This run uses the IHP SG13G2 PDK with a modified .lib file. The gates' delay, capacitance and power values were changed, so the results differ from those of the original IHP SG13G2. The other PDK files (.lef, .gds, wire RC) are unchanged.

File: config.mk
export PLATFORM = ihp-sg13g2
export DESIGN_NAME = adventure_move_ctrl
export DESIGN_NICKNAME = d
export VERILOG_FILES = /design/src/rtl/adventure_move_ctrl.sv
export SDC_FILE = /design/constraint.sdc
export NUM_CORES = 1
export LEC_CHECK = 0
export BUFFER_PORTS_ARGS = -buffer_cell sg13g2_buf_2
export CAP_MARGIN = 20
export CORE_MARGIN = 20
export CORE_UTILIZATION = 25
export CTS_BUF_LIST = sg13g2_buf_16
export DETAILED_ROUTE_END_ITERATION = 6
export LIB_FILES = /design/modified/sg13g2_stdcell_typ_1p20V_25C.lib
export MAX_ROUTING_LAYER = Metal4
export SLEW_MARGIN = 10
export SYNTH_ARGS = -nofsm -noshare
export SYNTH_HDL_FRONTEND = slang
export SYNTH_SLANG_ARGS = --single-unit
File: constraint.sdc
create_clock -name clk -period 4.1 [get_ports clk]
set_input_delay 0 -clock clk [delete_from_list [all_inputs] [get_ports clk]]
set_output_delay 0 -clock clk [all_outputs]
set_load 0.01 [all_outputs]
File: src/rtl/adventure_move_ctrl.sv
// Move sequencer between the board buttons and the room FSM: edge-detected
// single-step pulses, post-move lockout, sword tracking, end-of-game hold and restart.
module adventure_move_ctrl #(
    parameter int LOCKOUT     = 2,
    parameter int HOLD_CYCLES = 4,
    parameter int MOVE_W      = 8
) (
    input  logic              clk,
    input  logic              reset,
    input  logic              btn_n,
    input  logic              btn_s,
    input  logic              btn_e,
    input  logic              btn_w,
    input  logic [6:0]        room_code,
    input  logic              win_in,
    input  logic              dead_in,
    output logic              step_n,
    output logic              step_s,
    output logic              step_e,
    output logic              step_w,
    output logic              vorpal,
    output logic              room_reset,
    output logic [MOVE_W-1:0] moves,
    output logic [2:0]        phase,
    output logic              err
);

    typedef enum logic [2:0] {
        PLAY    = 3'd0,
        ISSUE   = 3'd1,
        LOCK    = 3'd2,
        OVER    = 3'd3,
        RESTART = 3'd4
    } phase_t;

    localparam int CNT_MAX = (LOCKOUT > HOLD_CYCLES) ? LOCKOUT : HOLD_CYCLES;
    localparam int CNT_W   = (CNT_MAX > 1) ? $clog2(CNT_MAX) : 1;

    phase_t            state, stateNext;
    logic [3:0]        prev;
    logic [3:0]        dir, dirNext;
    logic [CNT_W-1:0]  cnt, cntNext;
    logic [MOVE_W-1:0] movesR, movesNext;
    logic              vorpalR, vorpalNext;
    logic              errR, errNext;

    logic [3:0] btn;
    logic [3:0] rise;
    logic       multiRise;

    // Bit order throughout: [3]=north, [2]=south, [1]=east, [0]=west.
    assign btn       = {btn_n, btn_s, btn_e, btn_w};
    assign rise      = btn & ~prev;
    assign multiRise = (rise & (rise - 4'd1)) != 4'd0;

    always_comb begin
        stateNext  = state;
        dirNext    = dir;
        cntNext    = cnt;
        movesNext  = movesR;
        vorpalNext = vorpalR;
        errNext    = 1'b0;
        case (state)
            PLAY, ISSUE, LOCK: begin
                if (room_code == 7'b0001000) vorpalNext = 1'b1;
                if (win_in || dead_in) begin
                    stateNext = OVER;
                    cntNext   = CNT_W'(HOLD_CYCLES - 1);
                end else if (state == PLAY) begin
                    if (multiRise) begin
                        errNext = 1'b1;
                    end else if (rise != 4'd0) begin
                        dirNext   = rise;
                        stateNext = ISSUE;
                    end
                end else if (state == ISSUE) begin
                    if (movesR != '1) movesNext = movesR + MOVE_W'(1);
                    stateNext = LOCK;
                    cntNext   = CNT_W'(LOCKOUT - 1);
                end else begin
                    if (cnt == '0) stateNext = PLAY;
                    else           cntNext   = cnt - CNT_W'(1);
                end
            end
            OVER: begin
                if (cnt == '0) stateNext = RESTART;
                else           cntNext   = cnt - CNT_W'(1);
            end
            default: begin
                // RESTART and any illegal encoding share the same clears.
                movesNext  = '0;
                vorpalNext = 1'b0;
                cntNext    = '0;
                stateNext  = PLAY;
            end
        endcase
    end

    always_ff @(posedge clk) begin
        if (reset) begin
            state   <= PLAY;
            prev    <= 4'b1111;
            dir     <= '0;
            cnt     <= '0;
            movesR  <= '0;
            vorpalR <= 1'b0;
            errR    <= 1'b0;
        end else begin
            state   <= stateNext;
            prev    <= btn;
            dir     <= dirNext;
            cnt     <= cntNext;
            movesR  <= movesNext;
            vorpalR <= vorpalNext;
            errR    <= errNext;
        end
    end

    assign {step_n, step_s, step_e, step_w} = (state == ISSUE) ? dir : 4'd0;
    assign vorpal     = vorpalR;
    assign room_reset = reset || (state == RESTART);
    assign moves      = movesR;
    assign phase      = state;
    assign err        = errR;

endmodule
File: ihp-sg13g2_excerpts/config.mk
# Some lines of ihp-sg13g2/config.mk
# The design's config.mk overrides what is set with ?=.
export DONT_USE_CELLS += \
sg13g2_lgcp_1 \
sg13g2_sighold \
sg13g2_slgcp_1 \
sg13g2_dfrbp_2
export CORE_MARGIN ?= 17.5
export PLACE_DENSITY ?= 0.65
export MIN_ROUTING_LAYER    ?= Metal2
export MAX_ROUTING_LAYER    ?= Metal5
File: ihp-sg13g2_excerpts/tech.lef
# Some lines of ihp-sg13g2/lef/sg13g2_tech.lef
LAYER Metal1
  TYPE ROUTING ;
  DIRECTION HORIZONTAL ;
  PITCH 0.42 ;
  WIDTH 0.16 ;
END Metal1
LAYER Metal2
  TYPE ROUTING ;
  DIRECTION VERTICAL ;
  PITCH 0.48 ;
  WIDTH 0.20 ;
END Metal2
LAYER Metal3
  TYPE ROUTING ;
  DIRECTION HORIZONTAL ;
  PITCH 0.42 ;
  WIDTH 0.20 ;
END Metal3
LAYER Metal4
  TYPE ROUTING ;
  DIRECTION VERTICAL ;
  PITCH 0.48 ;
  WIDTH 0.20 ;
END Metal4
LAYER Metal5
  TYPE ROUTING ;
  DIRECTION HORIZONTAL ;
  PITCH 0.42 ;
  WIDTH 0.20 ;
END Metal5
# Some lines of ihp-sg13g2/lef/sg13g2_stdcell.lef
SITE CoreSite
  CLASS CORE ;
  SIZE 0.48 BY 3.78 ;
END CoreSite
File: ihp-sg13g2_excerpts/setRC.tcl
# Some lines of ihp-sg13g2/setRC.tcl
# Resistance in kohm and capacitance in pF, per um of wire. Final timing uses extracted values instead.
set_layer_rc -layer Metal2 -resistance 2.53519E-03 -capacitance 1.69121E-04
set_layer_rc -layer Metal3 -resistance 1.54329E-03 -capacitance 1.82832E-04
set_layer_rc -layer Metal4 -resistance 6.31424E-04 -capacitance 1.66454E-04
set_layer_rc -layer Metal5 -resistance 6.84051E-04 -capacitance 8.57431E-05
set_wire_rc -signal -resistance 2.07259E-03 -capacitance 1.73072E-04
set_wire_rc -clock -resistance 2.48603E-03 -capacitance 1.44812E-04
File: ihp-sg13g2_excerpts/modified/cells.lib
/* modified .lib: these are not the original PDK's values */
/* Excerpt of the modified library that the flow read. Cells: for some kinds of gate, the type with
   the most instances after synthesis of run 1. Some cells of the worst setup path after synthesis
   of run 1 are included. Delay tables are given for some arcs of that path, cut to the rows and
   columns near its slews and loads. Where several tables fit an arc's edges, the slowest sets its
   delay; tables that set no delay on this path are left out. The other tables are samples, cut to
   their first index points. Everything else is left out. */
/* /design/modified/sg13g2_stdcell_typ_1p20V_25C.lib (modified) */
library (sg13g2_stdcell_typ_1p20V_25C) {
  delay_model : table_lookup;
  capacitive_load_unit (1,pf);
  leakage_power_unit : "1pW";
  time_unit : "1ns";
  voltage_unit : "1V";
  nom_voltage : 1.2;
  power_lut_template (POWER_7x7ds1) {
    variable_1 : input_transition_time;
    variable_2 : total_output_net_capacitance;
  }
  lu_table_template (TIMING_DELAY_7x7ds1) {
    variable_1 : input_net_transition;
    variable_2 : total_output_net_capacitance;
  }
  power_lut_template (passive_POWER_7x1ds1) {
    variable_1 : input_transition_time;
  }
  cell (sg13g2_a21oi_1) {
    area : 9.072;
    cell_leakage_power : 96.1607;
    pin (Y) {
      direction : "output";
      function : "!((A1*A2)+B1)";
      timing () {
        related_pin : "A1";
        timing_sense : negative_unate;
        timing_type : combinational;
        cell_fall (TIMING_DELAY_7x7ds1) {
          index_1 ("0.0966, 0.174");
          index_2 ("0.001, 0.0234, 0.039");
          values ( \
            "0.0665736, 0.170998, 0.233664", \
            "0.0842603, 0.206839, 0.272991" \
          );
        }
      }
      internal_power () {
        related_pin : "B1";
        rise_power (POWER_7x7ds1) {
          index_1 ("0.0186, 0.0966, 0.174");
          index_2 ("0.001, 0.0234");
          values ( \
            "0.00293236, 0.00351742", \
            "0.00285463, 0.00319201", \
            "0.00305599, 0.00309192" \
          );
        }
      }
    }
    pin (A1) {
      direction : "input";
      capacitance : 0.00458116;
      rise_capacitance : 0.0045386;
      fall_capacitance : 0.00462372;
    }
    pin (A2) {
      direction : "input";
      capacitance : 0.00463522;
      rise_capacitance : 0.00470565;
      fall_capacitance : 0.0045648;
    }
    pin (B1) {
      direction : "input";
      capacitance : 0.004375;
      rise_capacitance : 0.00448218;
      fall_capacitance : 0.00426784;
    }
  }
  cell (sg13g2_and2_1) {
    area : 9.072;
    cell_leakage_power : 108.712;
    pin (X) {
      direction : "output";
      function : "(A*B)";
      timing () {
        related_pin : "A";
        timing_sense : positive_unate;
        timing_type : combinational;
        cell_rise (TIMING_DELAY_7x7ds1) {
          index_1 ("0.0186, 0.0966");
          index_2 ("0.001, 0.0234, 0.039");
          values ( \
            "0.0749162, 0.152643, 0.202027", \
            "0.111291, 0.190117, 0.239415" \
          );
        }
      }
    }
    pin (A) {
      direction : "input";
      capacitance : 0.00289852;
      rise_capacitance : 0.00290058;
      fall_capacitance : 0.00289644;
    }
    pin (B) {
      direction : "input";
      capacitance : 0.00289118;
      rise_capacitance : 0.00295203;
      fall_capacitance : 0.00283032;
    }
  }
  cell (sg13g2_buf_1) {
    area : 7.2576;
    cell_leakage_power : 135.69;
    pin (X) {
      direction : "output";
      function : "A";
    }
    pin (A) {
      direction : "input";
      capacitance : 0.00224076;
      rise_capacitance : 0.0022698;
      fall_capacitance : 0.00221171;
    }
  }
  cell (sg13g2_buf_16) {
    area : 45.36;
    pin (X) {
      direction : "output";
      function : "A";
      timing () {
        related_pin : "A";
        timing_sense : positive_unate;
        timing_type : combinational;
        cell_fall (TIMING_DELAY_7x7ds1) {
          index_1 ("0.0186, 0.0966");
          index_2 ("0.001, 0.3744");
          values ( \
            "0.0574418, 0.1179", \
            "0.0911429, 0.152778" \
          );
        }
      }
    }
    pin (A) {
      direction : "input";
      capacitance : 0.0168794;
      rise_capacitance : 0.0171624;
      fall_capacitance : 0.0165964;
    }
  }
  cell (sg13g2_dfrbpq_1) {
    area : 48.9888;
    cell_leakage_power : 627.935;
    pin (Q) {
      direction : "output";
      function : "IQ";
      timing () {
        related_pin : "CLK";
        timing_sense : non_unate;
        timing_type : rising_edge;
        cell_fall (TIMING_DELAY_7x7ds1) {
          index_1 ("0.0186, 0.0966, 0.174");
          index_2 ("0.001, 0.0234, 0.039");
          values ( \
            "0.146571, 0.198662, 0.231544", \
            "0.182299, 0.23451, 0.267523", \
            "0.206318, 0.258502, 0.291478" \
          );
        }
      }
    }
    pin (CLK) {
      direction : "input";
      capacitance : 0.00279738;
      rise_capacitance : 0.00299904;
      fall_capacitance : 0.0025621;
      internal_power () {
        rise_power (passive_POWER_7x1ds1) {
          index_1 ("0.0186, 0.0966");
          values ( \
            "0.0113782, 0.0109803" \
          );
        }
      }
    }
    pin (D) {
      direction : "input";
      capacitance : 0.00143382;
      rise_capacitance : 0.00142363;
      fall_capacitance : 0.00144402;
    }
    pin (RESET_B) {
      direction : "input";
      capacitance : 0.00513753;
      rise_capacitance : 0.00514756;
      fall_capacitance : 0.00512916;
    }
    ff (IQ,IQN) {
      clear : "RESET_B'";
      clocked_on : "CLK";
      next_state : "D";
    }
  }
  cell (sg13g2_inv_1) {
    area : 5.4432;
    cell_leakage_power : 69.9336;
    pin (Y) {
      direction : "output";
      function : "!(A)";
      timing () {
        related_pin : "A";
        timing_sense : negative_unate;
        timing_type : combinational;
        cell_rise (TIMING_DELAY_7x7ds1) {
          index_1 ("0.0186, 0.0966");
          index_2 ("0.001, 0.0234, 0.039");
          values ( \
            "0.0292019, 0.120554, 0.181955", \
            "0.0565634, 0.180878, 0.244726" \
          );
        }
      }
    }
    pin (A) {
      direction : "input";
      capacitance : 0.00324022;
      rise_capacitance : 0.0032987;
      fall_capacitance : 0.00318175;
    }
  }
  cell (sg13g2_mux2_1) {
    area : 18.144;
    cell_leakage_power : 238.949;
    pin (X) {
      direction : "output";
      function : "(!S*A0)+(S*A1)";
      timing () {
        related_pin : "A0";
        timing_sense : positive_unate;
        timing_type : combinational;
        cell_rise (TIMING_DELAY_7x7ds1) {
          index_1 ("0.0186, 0.0966, 0.174");
          index_2 ("0.001, 0.0234, 0.039");
          values ( \
            "0.0886492, 0.167891, 0.2177", \
            "0.128499, 0.208114, 0.258031", \
            "0.155616, 0.236233, 0.286311" \
          );
        }
      }
    }
    pin (A0) {
      direction : "input";
      capacitance : 0.00342008;
      rise_capacitance : 0.0034723;
      fall_capacitance : 0.00336784;
    }
    pin (A1) {
      direction : "input";
      capacitance : 0.00354807;
      rise_capacitance : 0.00360009;
      fall_capacitance : 0.00349605;
    }
    pin (S) {
      direction : "input";
      capacitance : 0.00621188;
      rise_capacitance : 0.00626881;
      fall_capacitance : 0.00615496;
    }
  }
  cell (sg13g2_nand2_1) {
    area : 7.2576;
    cell_leakage_power : 77.1833;
    pin (Y) {
      direction : "output";
      function : "!(A*B)";
    }
    pin (A) {
      direction : "input";
      capacitance : 0.00389601;
      rise_capacitance : 0.00395231;
      fall_capacitance : 0.0038397;
    }
    pin (B) {
      direction : "input";
      capacitance : 0.00402046;
      rise_capacitance : 0.00417964;
      fall_capacitance : 0.00386127;
    }
  }
  cell (sg13g2_nand2b_2) {
    area : 14.5152;
    pin (Y) {
      direction : "output";
      function : "!(!A_N*B)";
      timing () {
        related_pin : "A_N";
        timing_sense : positive_unate;
        timing_type : combinational;
        cell_fall (TIMING_DELAY_7x7ds1) {
          index_1 ("0.0186, 0.0966");
          index_2 ("0.001, 0.0468");
          values ( \
            "0.100214, 0.223997", \
            "0.145641, 0.269691" \
          );
        }
      }
    }
    pin (A_N) {
      direction : "input";
      capacitance : 0.00296957;
      rise_capacitance : 0.00301332;
      fall_capacitance : 0.00292583;
    }
    pin (B) {
      direction : "input";
      capacitance : 0.00758114;
      rise_capacitance : 0.00770631;
      fall_capacitance : 0.00745597;
    }
  }
  cell (sg13g2_nor2_1) {
    area : 7.2576;
    cell_leakage_power : 49.7541;
    pin (Y) {
      direction : "output";
      function : "!(A+B)";
      timing () {
        related_pin : "A";
        timing_sense : negative_unate;
        timing_type : combinational;
        cell_rise (TIMING_DELAY_7x7ds1) {
          index_1 ("0.0186, 0.0966");
          index_2 ("0.001, 0.0234");
          values ( \
            "0.0415284, 0.171188", \
            "0.0649545, 0.202" \
          );
        }
      }
    }
    pin (A) {
      direction : "input";
      capacitance : 0.00410492;
      rise_capacitance : 0.00406644;
      fall_capacitance : 0.00414339;
    }
    pin (B) {
      direction : "input";
      capacitance : 0.00394073;
      rise_capacitance : 0.00404024;
      fall_capacitance : 0.00384121;
    }
  }
  cell (sg13g2_o21ai_1) {
    area : 9.072;
    cell_leakage_power : 75.984;
    pin (Y) {
      direction : "output";
      function : "!((A1+A2)*B1)";
      timing () {
        related_pin : "A1";
        timing_sense : negative_unate;
        timing_type : combinational;
        cell_rise (TIMING_DELAY_7x7ds1) {
          index_1 ("0.0186, 0.0966, 0.174, 0.3294");
          index_2 ("0.001, 0.0234, 0.039");
          values ( \
            "0.0862255, 0.288479, 0.426969", \
            "0.122999, 0.330281, 0.469137", \
            "0.14691, 0.366057, 0.505421", \
            "0.180832, 0.431532, 0.576747" \
          );
        }
      }
      timing () {
        related_pin : "B1";
        timing_sense : negative_unate;
        timing_type : combinational;
        when : "(!A1 * A2)";
        cell_fall (TIMING_DELAY_7x7ds1) {
          index_1 ("0.3294, 0.6408, 1.263");
          index_2 ("0.001, 0.0234, 0.039");
          values ( \
            "0.0986573, 0.323411, 0.428635", \
            "0.122153, 0.420251, 0.554034", \
            "0.150371, 0.553425, 0.729718" \
          );
        }
      }
      internal_power () {
        related_pin : "B1";
        rise_power (POWER_7x7ds1) {
          index_1 ("0.0186, 0.0966");
          index_2 ("0.001, 0.0234, 0.039");
          values ( \
            "0.00184697, 0.00240706, 0.00239875", \
            "0.00167971, 0.00214965, 0.00219215" \
          );
        }
      }
    }
    pin (A1) {
      direction : "input";
      capacitance : 0.00485503;
      rise_capacitance : 0.00498842;
      fall_capacitance : 0.00472164;
    }
    pin (A2) {
      direction : "input";
      capacitance : 0.00481046;
      rise_capacitance : 0.00507966;
      fall_capacitance : 0.00454127;
    }
    pin (B1) {
      direction : "input";
      capacitance : 0.00462187;
      rise_capacitance : 0.00475145;
      fall_capacitance : 0.00449228;
    }
  }
  cell (sg13g2_or2_1) {
    area : 9.072;
    cell_leakage_power : 109.15;
    pin (X) {
      direction : "output";
      function : "(A+B)";
      timing () {
        related_pin : "A";
        timing_sense : positive_unate;
        timing_type : combinational;
        cell_rise (TIMING_DELAY_7x7ds1) {
          index_1 ("0.0186, 0.0966, 0.174");
          index_2 ("0.001, 0.0234");
          values ( \
            "0.052421, 0.113777", \
            "0.0869833, 0.148826", \
            "0.109272, 0.171924" \
          );
        }
      }
    }
    pin (A) {
      direction : "input";
      capacitance : 0.00348094;
      rise_capacitance : 0.00346761;
      fall_capacitance : 0.00349425;
    }
    pin (B) {
      direction : "input";
      capacitance : 0.00323894;
      rise_capacitance : 0.00331203;
      fall_capacitance : 0.00316583;
    }
  }
  cell (sg13g2_tiehi) {
    area : 7.2576;
    cell_leakage_power : 51.6788;
    pin (L_HI) {
      direction : "output";
      function : "1";
    }
  }
  cell (sg13g2_xnor2_1) {
    area : 14.5152;
    cell_leakage_power : 157.761;
    pin (Y) {
      direction : "output";
      function : "!(A^B)";
      timing () {
        related_pin : "A";
        timing_sense : non_unate;
        timing_type : combinational;
        cell_rise (TIMING_DELAY_7x7ds1) {
          index_1 ("0.0186, 0.0966");
          index_2 ("0.001, 0.0234, 0.039");
          values ( \
            "0.0652753, 0.223698, 0.331616", \
            "0.0983254, 0.2623, 0.370655" \
          );
        }
      }
    }
    pin (A) {
      direction : "input";
      capacitance : 0.0084889;
      rise_capacitance : 0.00853902;
      fall_capacitance : 0.00843879;
    }
    pin (B) {
      direction : "input";
      capacitance : 0.00768335;
      rise_capacitance : 0.00771551;
      fall_capacitance : 0.00765119;
    }
  }
}
# results with the modified .lib
* The excerpt's cells in the synthesized netlist of run 1 *
cells by type
  library cell      number  area of all instances (um2)
  dfrbpq_1          23      1,126.7
  a21oi_1           21      190.5
  nor2_1            13      94.3
  o21ai_1           11      99.8
  or2_1             9       81.6
  inv_1             9       49.0
  and2_1            7       63.5
  nand2_1           6       43.5
  buf_1             4       29.0
  xnor2_1           2       29.0
  buf_16            1       45.4
  mux2_1            1       18.1
  nand2b_2          1       14.5
  tiehi             1       7.3
  other types (12)  39      424.5
  total             148     2,317.0

* Worst setup path after synthesis of run 1, arc by arc *
Ideal clock, no wire load.

start of the path
  path type = register to register
  clock arrival at the launching flip-flop = 0.0000 ns

arcs
  library cell  timing arc  edge in and out  input transition (ns)  output load (pF)  cell delay (ns)
  dfrbpq_1      CLK -> Q    rise -> fall     0.0000                 0.0266            0.1968
  buf_16        A -> X      fall -> fall     0.0838                 0.0311            0.0906
  nand2b_2      A_N -> Y    fall -> fall     0.0218                 0.0214            0.1574
  o21ai_1       A1 -> Y     fall -> rise     0.0918                 0.0346            0.4277
  o21ai_1       B1 -> Y     rise -> fall     0.4759                 0.0127            0.2454
  o21ai_1       A1 -> Y     fall -> rise     0.2050                 0.0045            0.1893
  a21oi_1       A1 -> Y     rise -> fall     0.1282                 0.0014            0.0760

at the end point
  arrival time = 1.3833 ns
  data required time = 3.9782 ns
  path slack = 2.5950 ns

# results with the modified .lib
==> metrics.cfg, run 1 <==
[status]
status = complete, no violations

[power]
power.internal_uw = 497.1
p_total_uw = 603.9
leakagePower_nw = 337.2
combPwrFrac = 0.084
peakVddDrop_uv = 897.4
pwr-share-seq = 0.539
swShare = 0.1763
clock_power_share = 0.377
power_density_nw_per_um2 = 205.6
switchingPower_uw = 106.5

[synth]
synth_area_leader_cell = dfrbpq_1
ys_warn_count = 1
netlist_instances = 148
yosysTopAreaCellShare = 0.4863
synth_seq_cells = 23
syn-cell-area_um2 = 2317
synthTopCellsByArea = dfrbpq_1 (49%), a21oi_1 (8.2%), o21ai_1 (4.3%), nor2_1 (4.1%), nor3_1 (3.5%)
synth_cell_types = 26
ys_seq_area_frac = 0.4863
synth_area_per_cell_um2 = 15.66

[placed_design]
place.gp.congestion = 0.6048
io_buffers = 32
hpwl_um = 3559

[sta]
fin_crit_sh = 0.4148
final.setup.tns_ps = 0
final-setup-viol-count = 0
rsz0062_at_grt = no
fin_crit_ps = 1701
fin_worst_skew_ps = 0.8575
max_clock_freq_mhz = 588.0
worstMarginPinSlew_ps = 567.0
drv_fanout = 0
final_hold_viol_count = 0
final-max-slew-violation-count = 0
slew_headroom = 0.7739

[drt]
metal3_length_um = 1857
drtPass1Iterations = 4
num_vias = 1103
detail_route.wl_per_cell_um = 21.57
ant_nets = 0
drc_errors = 0
wl_metal4_um = 26
wirelength_um = 4464
vias_per_cell = 5.329
wl_metal2_um = 2581
drt_iter0_drc = 48

[clocking]
cts_tree = built
hold_buffers = 0
clk_pin_slew_ps = 20
clkLatencyLatePin_ps = 120
cts_max_level = 2
cts_buffer_depth = 2
cts-root-buf = buf_16
cts_resized = 0
cts_made_buffers = 5
clkSinkCount = 23
postCtsSetupRepairBufs = 0

[cells_and_area]
layout.nets = 223
regArea_um2 = 1127
mostFrequentLayoutCells = buf_2 (32), dfrbpq_1 (23), tiehi (23), a21oi_1 (21), nor2_1 (13)
diodes = 0
drive_gt1_frac = 0.1836
multi_input_area_um2 = 1036
syn_to_final_growth_pct = 26.78
mostFrequentLayoutCell = buf_2
fillerInstances = 596

[worst_setup_path]
r2r_start = phase[0]
crit_fanout = 8
arrival_ps = 1700
crit_top_cell = o21ai_1
critPathKind = reg -> reg
startpoint = phase[0]
startpoint_type = register
r2r-end = moves[1]
max_stage_delay_ps = 520
path_cells = nand2b_2 > o21ai_1 > o21ai_1 > o21ai_1 > a21oi_1
worstPathRequired_ps = 4100
rr_worst_depth = 5
slowest_stage = o21ai_1
r2r_slack_ps = 2400
cp-end-kind = register

[floorplanning]
io_pins = 33
die_w_um = 136.3
placementRows = 24
die_h_um = 136.3
start_util = 0.2660
die-area_um2 = 18570
core_um2 = 8709
num_tap_cells = 0

[global_route]
grt_pass1_wl_um = 7027
grt-ovfl-total = 0
antenna_found_initial = 0
grt_pass1_vias = 1145
grt_usage = 0.04995
grt_max_degree = 9

[worst_hold_path]
hp-start = reset
min_path_cells = 2
hold_path.class = in -> reg
whs_endpoint = dir[1]

[flow_run]
cap_viol_max_count = 0

## cell families after synthesis
group	Yosys count	synth area share
AO/OA/AOI/OAI	36	0.1464
XOR/XNOR	3	0.01879
buffers and inverters	15	0.06343
flip-flops	23	0.4863
multiplexers	1	0.007831
other	1	0.003132
AND/OR/NAND/NOR	69	0.2741
## final cells by class
type,instances,share of cell area
tie,23,0.05683
timing repair buffer,37,0.1112
inverter,9,0.01668
clock buffer,5,0.07721
sequential,23,0.3836
multi-input combinational,109,0.3527
clock inverter,1,0.001853
## how the worst max path moves through the flow
stage	cells past startpoint	slack, ps	end
after floorplan	6	2590	moves[1]
after global placement	5	2540	moves[1]
after detailed placement	5	2410	moves[1]
after CTS	5	2400	moves[1]
after global routing	5	2220	moves[1]
final	5	2400	moves[1]
## synthesized netlist by cell type (all sizes together)
cell,count
a21o,3
a21oi,21
a22oi,1
and2,7
and4,2
buf,6
dfrbpq,23
inv,9
mux2,1
nand2,6
nand2b,3
nand3,4
nand4,5
nor2,13
nor2b,5
nor3,9
nor4,4
o21ai,11
or2,9
or4,2
tiehi,1
xnor2,2
xor2,1
## power groups by stage
| stage | logic [mW] | registers [mW] | clock network (mW) |
|---|---|---|---|
| floorplan | 0.0419 | 0.327 | 0 |
| global placement | 0.0503 | 0.327 | 0 |
| detailed placement | 0.0510 | 0.327 | 0 |
| global route | 0.0567 | 0.326 | 0.242 |
| finish | 0.0508 | 0.325 | 0.228 |
| CTS | 0.0511 | 0.325 | 0.234 |
## metal layers
metal   vias up  share of wire  track usage
Metal1      626              -            -
Metal4        0         0.0058            0
Metal5        -              0            -
Metal2      471           0.58      0.09299
Metal3        6           0.42      0.05520
## sequential cells by signal, indices dropped and copies added, names as in the netlist
register  count
cnt           2
vorpal        1
moves         8
prev          4
phase         3
dir           4
err           1
## through the flow
stage          utilization  instance area [um2]  hold WS [ps]  setup WS [ps]  cells
2_1_floorplan            -                 2477         98.77           2595    170
3_5_place_dp        0.3106                 2705         162.0           2408    201
3_3_place_gp        0.3106                 2705         163.3           2535    201
4_1_cts             0.3373                 2938         28.23           2399    207
6_report            0.3373                 2938         32.99           2399    207
5_1_grt             0.3373                 2938         38.27           2217    207
## worst max-delay path: cells and delay by family (launching register included)
family / cells / cell delay, ps
AO/OA/AOI/OAI: 4 / 1120
flip-flops: 1 / 270
AND/OR/NAND/NOR: 1 / 180
Power figures use the tool's default switching activity.
==> run 2, diff against run 1 <==
- clock period: 4.1 -> 1.5 ns (I/O delays scaled with it)
# results with the modified .lib
==> run 2 against run 1 <==
  * Routed wire length rose by 2.0%
  * Critical path depth did not move
  * Power rose to 2.7 times the previous value
  * Sequential cell count did not move
  * Global-route usage barely moved
  * Register-to-register slack got worse by 2300 ps
  * Largest cell class unchanged
  * Sequential power rose to 2.7 times the previous value
  * Final area rose by 1.7%
  * Setup slack got worse by 2300 ps
  * Critical path type unchanged
==> metrics.cfg, run 2 (same netlist as run 1, synthesis figures left out) <==
[status]
status = complete, no violations

[placed_design]
hpwl_um = 3717  ; +4.4%
io_buffers = 32  ; unchanged
place.gp.congestion = 0.5849  ; -3.3%
dpl_cell_area_um2 = 2756  ; +1.9%

[global_route]
grt_usage = 0.05034  ; +0.0003884
grt_pass1_wl_um = 7293  ; +3.8%
grt_max_degree = 9  ; unchanged
grt_pass1_vias = 1182  ; +3.2%
grt-ovfl-total = 0  ; unchanged
antenna_found_initial = 0  ; unchanged

[cells_and_area]
mostFrequentLayoutCell = buf_2
mostFrequentLayoutCells = buf_2 (32), dfrbpq_1 (23), tiehi (23), a21oi_1 (21), nor2_1 (13)
layout.nets = 230  ; +3.1%
fillerInstances = 595  ; -0.17%
design_area_um2 = 2988  ; +1.7%
largest_register_ffs = 8  ; unchanged
drive_gt1_frac = 0.1776  ; -0.006005
diodes = 0  ; unchanged
syn_to_final_growth_pct = 28.97

[clocking]
clkSinkCount = 23  ; unchanged
clkLatencyLatePin_ps = 120  ; about the same
cts-root-buf = buf_16
hold_buffers = 0  ; unchanged
cts_max_level = 2  ; unchanged
postCtsSetupRepairBufs = 0  ; unchanged
cts_resized = 0  ; unchanged
cts_made_buffers = 5  ; unchanged
clk_pin_slew_ps = 20  ; about the same
cts_tree = built
cts_buffer_depth = 2  ; unchanged

[sta]
final.setup.tns_ps = 0  ; unchanged
fin_crit_sh = 0.9034  ; +0.4886
final-max-slew-violation-count = 0  ; unchanged
fin_crit_ps = 1355  ; -345.7 ps
worstMarginPinSlew_ps = 291.3  ; -275.7 ps
rsz0062_at_grt = no
slew_headroom = 0.8838  ; +0.1100
max_clock_freq_mhz = 738.0  ; +26%
final-setup-viol-count = 0  ; unchanged
final_hold_viol_count = 0  ; unchanged
drv_fanout = 0  ; unchanged
fin_worst_skew_ps = 0.5353  ; -0.3221 ps

[floorplanning]
die_h_um = 136.3  ; unchanged
placementRows = 24  ; unchanged
start_util = 0.2660  ; unchanged
die_w_um = 136.3  ; unchanged
io_pins = 33  ; unchanged
die-area_um2 = 18570  ; unchanged
num_tap_cells = 0  ; unchanged
core_um2 = 8709  ; unchanged

[worst_setup_path]
r2r_start = phase[0]
arrival_ps = 1360  ; -340 ps
cp-end-kind = register
critical_path.endpoint = moves[1]
crit_top_cell = o21ai_1
slowest_stage = o21ai_1
path_cells = nand2b_2 > o21ai_1 > o21ai_1 > o21ai_1 > a21oi_1
max_stage_delay_ps = 290  ; -230 ps
cp_num_buf_inv = 0  ; unchanged
crit_fanout = 8  ; unchanged
cp_top_family = compound AO/OA/AOI/OAI gates
r2r_slack_ps = 140  ; -2250 ps
startpoint = phase[0]
rr_worst_depth = 5  ; unchanged
r2r-end = moves[1]
worstPathRequired_ps = 1500  ; -2600 ps
critPathKind = reg -> reg
cp.depth = 5  ; unchanged
startpoint_type = register

[drt]
drt_iter0_drc = 54  ; +13%
metal3_length_um = 1860  ; +0.16%
drc_errors = 0  ; unchanged
drtPass1Iterations = 4  ; unchanged
detail_route.wl_per_cell_um = 21.28  ; -1.3%
wl_metal2_um = 2582  ; about the same
ant_nets = 0  ; unchanged
wl_metal4_um = 110  ; +320%
wirelength_um = 4553  ; +2.0%
num_vias = 1141  ; +3.4%
vias_per_cell = 5.332  ; about the same

[power]
power_density_nw_per_um2 = 551.6  ; +170%
peakVddDrop_uv = 6360  ; +610%
p_total_mw = 1.648  ; +170%
leakagePower_nw = 334.9  ; -0.66%

[flow_run]
cap_viol_max_count = 0  ; unchanged

[worst_hold_path]
hp-start = btn_s
hold_path.class = in -> reg

==> run 2: worst min path at each step <==
stage / endpoint / slack, ps / cells after the start
final: prev[2] / 50 / 2
after global routing: prev[2] / 40 / 2
after CTS: prev[2] / 40 / 2
after detailed placement: prev[2] / 170 / 2
after global placement: prev[2] / 170 / 2
after floorplan: prev[1] / 100 / 1
==> run 2: area by class of cell <==
cell class              count  area (um2)  area share
tie cells                  23       166.9     0.05586
inverters                   9       48.99     0.01639
flip-flops and latches     23        1127      0.3770
repair buffers             44       377.4      0.1263
clock inverters             1       5.443    0.001821
clock buffers               5       226.8     0.07590
multi-input cells         109        1036      0.3467
==> run 2: through the flow <==
step / setup WS, ps / cells / utilization / hold WS (ps)
after global placement: 234.0 / 208 / 0.3165 / 167.9
after global routing: 0.5934 / 214 / 0.3431 / 44.99
final: 144.9 / 214 / 0.3431 / 48.82
after CTS: 160.8 / 214 / 0.3431 / 42.16
after floorplan: 1.177 / 170 / - / 98.77
after detailed placement: 164.6 / 208 / 0.3165 / 172.8
==> run 2: where the power goes <==
part           internal [mW]  switching, mW
combinational         0.0522         0.0876
clock                  0.434          0.183
sequential             0.875         0.0164
==> run 2: worst reg2reg max path: cells and delay by family, from the launching register on <==
kind	cells	stage delay (ps)
AOI/OAI and AO/OA	4	790
DFF	1	260
and+or+nand+nor	1	170
==> run 2: metal layers <==
layer / GRT usage / part of all wire / vias to the layer above
Metal1: - / - / 640
Metal2: 0.09763 / 0.57 / 480
Metal3: 0.05265 / 0.41 / 21
Metal4: 0 / 0.024 / 0
Metal5: - / 0 / -
==> run 3, diff against run 2 <==
- CORE_MARGIN: 20 -> unset
# results with the modified .lib
==> run 3 against run 2 <==
  * Die area decreased by 7.2%
  * Clock skew is essentially flat
  * Power is essentially flat
  * Critical path depth stayed put
  * Non-clock buffer count is the same
  * Highest routed layer unchanged
  * Count of clock-buffer cells in the layout did not move
  * Clock power about the same
  * Global-route usage grew 0.18 points
  * Largest power group unchanged
  * Via count fell by 0.79%
==> metrics.cfg, run 3 (same netlist as run 1, synthesis figures left out) <==
[clocking]
cts-root-buf = buf_16
hold_buffers = 0  ; unchanged
cts_max_level = 2  ; unchanged
cts_made_buffers = 5  ; unchanged
postCtsSetupRepairBufs = 0  ; unchanged
clkLatencyLatePin_ps = 120  ; about the same
clkSinkCount = 23  ; unchanged
cts_resized = 0  ; unchanged
cts_buffer_depth = 2  ; unchanged
clk_pin_slew_ps = 20  ; about the same
cts_tree = built

[floorplanning]
core_um2 = 9072  ; +4.2%
io_pins = 33  ; unchanged
die-area_um2 = 17230  ; -7.2%
num_tap_cells = 0  ; unchanged
start_util = 0.2554  ; -0.01064
die_w_um = 131.3  ; -3.7%
placementRows = 25  ; +4.2%
die_h_um = 131.3  ; -3.7%

[cells_and_area]
layout.cells.non_filler = 214  ; unchanged
regArea_um2 = 1127  ; unchanged
fillerInstances = 601  ; +1.0%
layout.nets = 230  ; unchanged
syn_to_final_growth_pct = 28.97  ; unchanged
mostFrequentLayoutCell = buf_2
largest_register_ffs = 8  ; unchanged
mostFrequentLayoutCells = buf_2 (32), dfrbpq_1 (23), tiehi (23), a21oi_1 (21), nor2_1 (13)
fin_util = 0.3294  ; -0.01372
multi_input_area_um2 = 1036  ; unchanged
diodes = 0  ; unchanged
drive_gt1_frac = 0.1776  ; unchanged

[power]
power.internal_mw = 1.362  ; about the same
combPwrFrac = 0.084  ; about the same
switchingPower_uw = 286.7  ; about the same
power_density_nw_per_um2 = 551.7  ; about the same
peakVddDrop_uv = 5654  ; -11%
swShare = 0.1739  ; about the same
pwr-share-seq = 0.541  ; about the same
leakagePower_nw = 358.2  ; +6.9%
clock_power_share = 0.375  ; about the same

[flow_run]
cap_viol_max_count = 0  ; unchanged

[sta]
slew_headroom = 0.8812  ; -0.002635
fin_crit_ps = 1286  ; -68.79 ps
final.setup.tns_ps = 0  ; unchanged
final-max-slew-violation-count = 0  ; unchanged
worstMarginPinSlew_ps = 297.9  ; +6.608 ps
final_hold_viol_count = 0  ; unchanged
max_clock_freq_mhz = 777.4  ; +5.3%
whs_ps = 46.92  ; -1.901 ps
final-setup-viol-count = 0  ; unchanged
drv_fanout = 0  ; unchanged
timing.final.ws_setup_ps = 213.7  ; +68.79 ps
fin_crit_sh = 0.8575  ; -0.04586
fin_worst_skew_ps = 0.2898  ; -0.2455 ps
rsz0062_at_grt = no

[worst_setup_path]
arrival_ps = 1290  ; -70 ps
critPathKind = reg -> reg
crit_fanout = 6  ; -2
worstPathRequired_ps = 1500  ; about the same
startpoint_type = register
cp-end-kind = register

[placed_design]
io_buffers = 32  ; unchanged
hpwl_um = 3595  ; -3.3%
place.gp.congestion = 0.5587  ; -4.5%
pre_cts_ws_ps = 223.4  ; +58.75 ps
dp.cells = 208  ; unchanged

[status]
status = complete, no violations

[drt]
ant_nets = 0  ; unchanged
drc_errors = 0  ; unchanged
wirelength_um = 4404  ; -3.3%
drtPass1Iterations = 4  ; unchanged
num_vias = 1132  ; -0.79%
wl_metal2_um = 2574  ; -0.31%
metal3_length_um = 1772  ; -4.7%
vias_per_cell = 5.290  ; -0.79%
drt_iter0_drc = 42  ; -22%
detail_route.wl_per_cell_um = 20.58  ; -3.3%
wl_metal4_um = 57  ; -48%

[global_route]
grt_pass1_wl_um = 7113  ; -2.5%
antenna_found_initial = 0  ; unchanged
grt_pass1_vias = 1184  ; +0.17%
grt_usage = 0.05212  ; +0.001785
grt-ovfl-total = 0  ; unchanged
grt_max_degree = 9  ; unchanged

[worst_hold_path]
hold_path.class = in -> reg

-- run 3: cell counts in the layout (fill, tap and decap cells not counted) --
Identical to the previous run, type by type.
-- run 3: final timing paths --
check / end / slack, ps / from / cells after the start
worst min register to register: vorpal / 310 / vorpal / 2
worst min-delay path: prev[2] / 50 / btn_s / 2
worst max register to register: moves[1] / 210 / moves[2] / 5
worst max-delay path: moves[1] / 210 / moves[2] / 5
-- run 3: worst max-delay path: stages (launching register included) --
cell	delay [ps]
dfrbpq_1	220
and4_1	220
nand4_1	190
o21ai_1	290
o21ai_1	170
a21oi_1	80
-- run 3: per-layer routing --
layer / share of wire / global-route usage / vias to the layer above
Metal1: - / - / 641
Metal2: 0.58 / 0.09839 / 481
Metal3: 0.40 / 0.05650 / 10
Metal4: 0.013 / 0 / 0
Metal5: 0 / - / -
-- run 3: power by group through the flow --
| stage | Clock (mW) | Sequential, mW | Combinational [mW] |
|---|---|---|---|
| finish | 0.618 | 0.891 | 0.139 |
| global route | 0.660 | 0.894 | 0.158 |
| CTS | 0.639 | 0.891 | 0.141 |
| floorplan | 0 | 0.892 | 0.114 |
| global placement | 0 | 0.896 | 0.139 |
| detailed placement | 0 | 0.897 | 0.140 |
-- run 3: through the flow --
stage | instance area (um2) | power, mW
after floorplan | 2477 | 1.007
after global placement | 2756 | 1.035
after detailed placement | 2756 | 1.037
after CTS | 2988 | 1.671
after global routing | 2988 | 1.711
final | 2988 | 1.649
-- run 3: area by class of cell --
| cell class | count | area share |
|---|---|---|
| sequential | 23 | 0.3770 |
| multi-input combinational | 109 | 0.3467 |
| timing repair buffer | 44 | 0.1263 |
| clock buffer | 5 | 0.07590 |
| tie | 23 | 0.05586 |
| inverter | 9 | 0.01639 |
| clock inverter | 1 | 0.001821 |
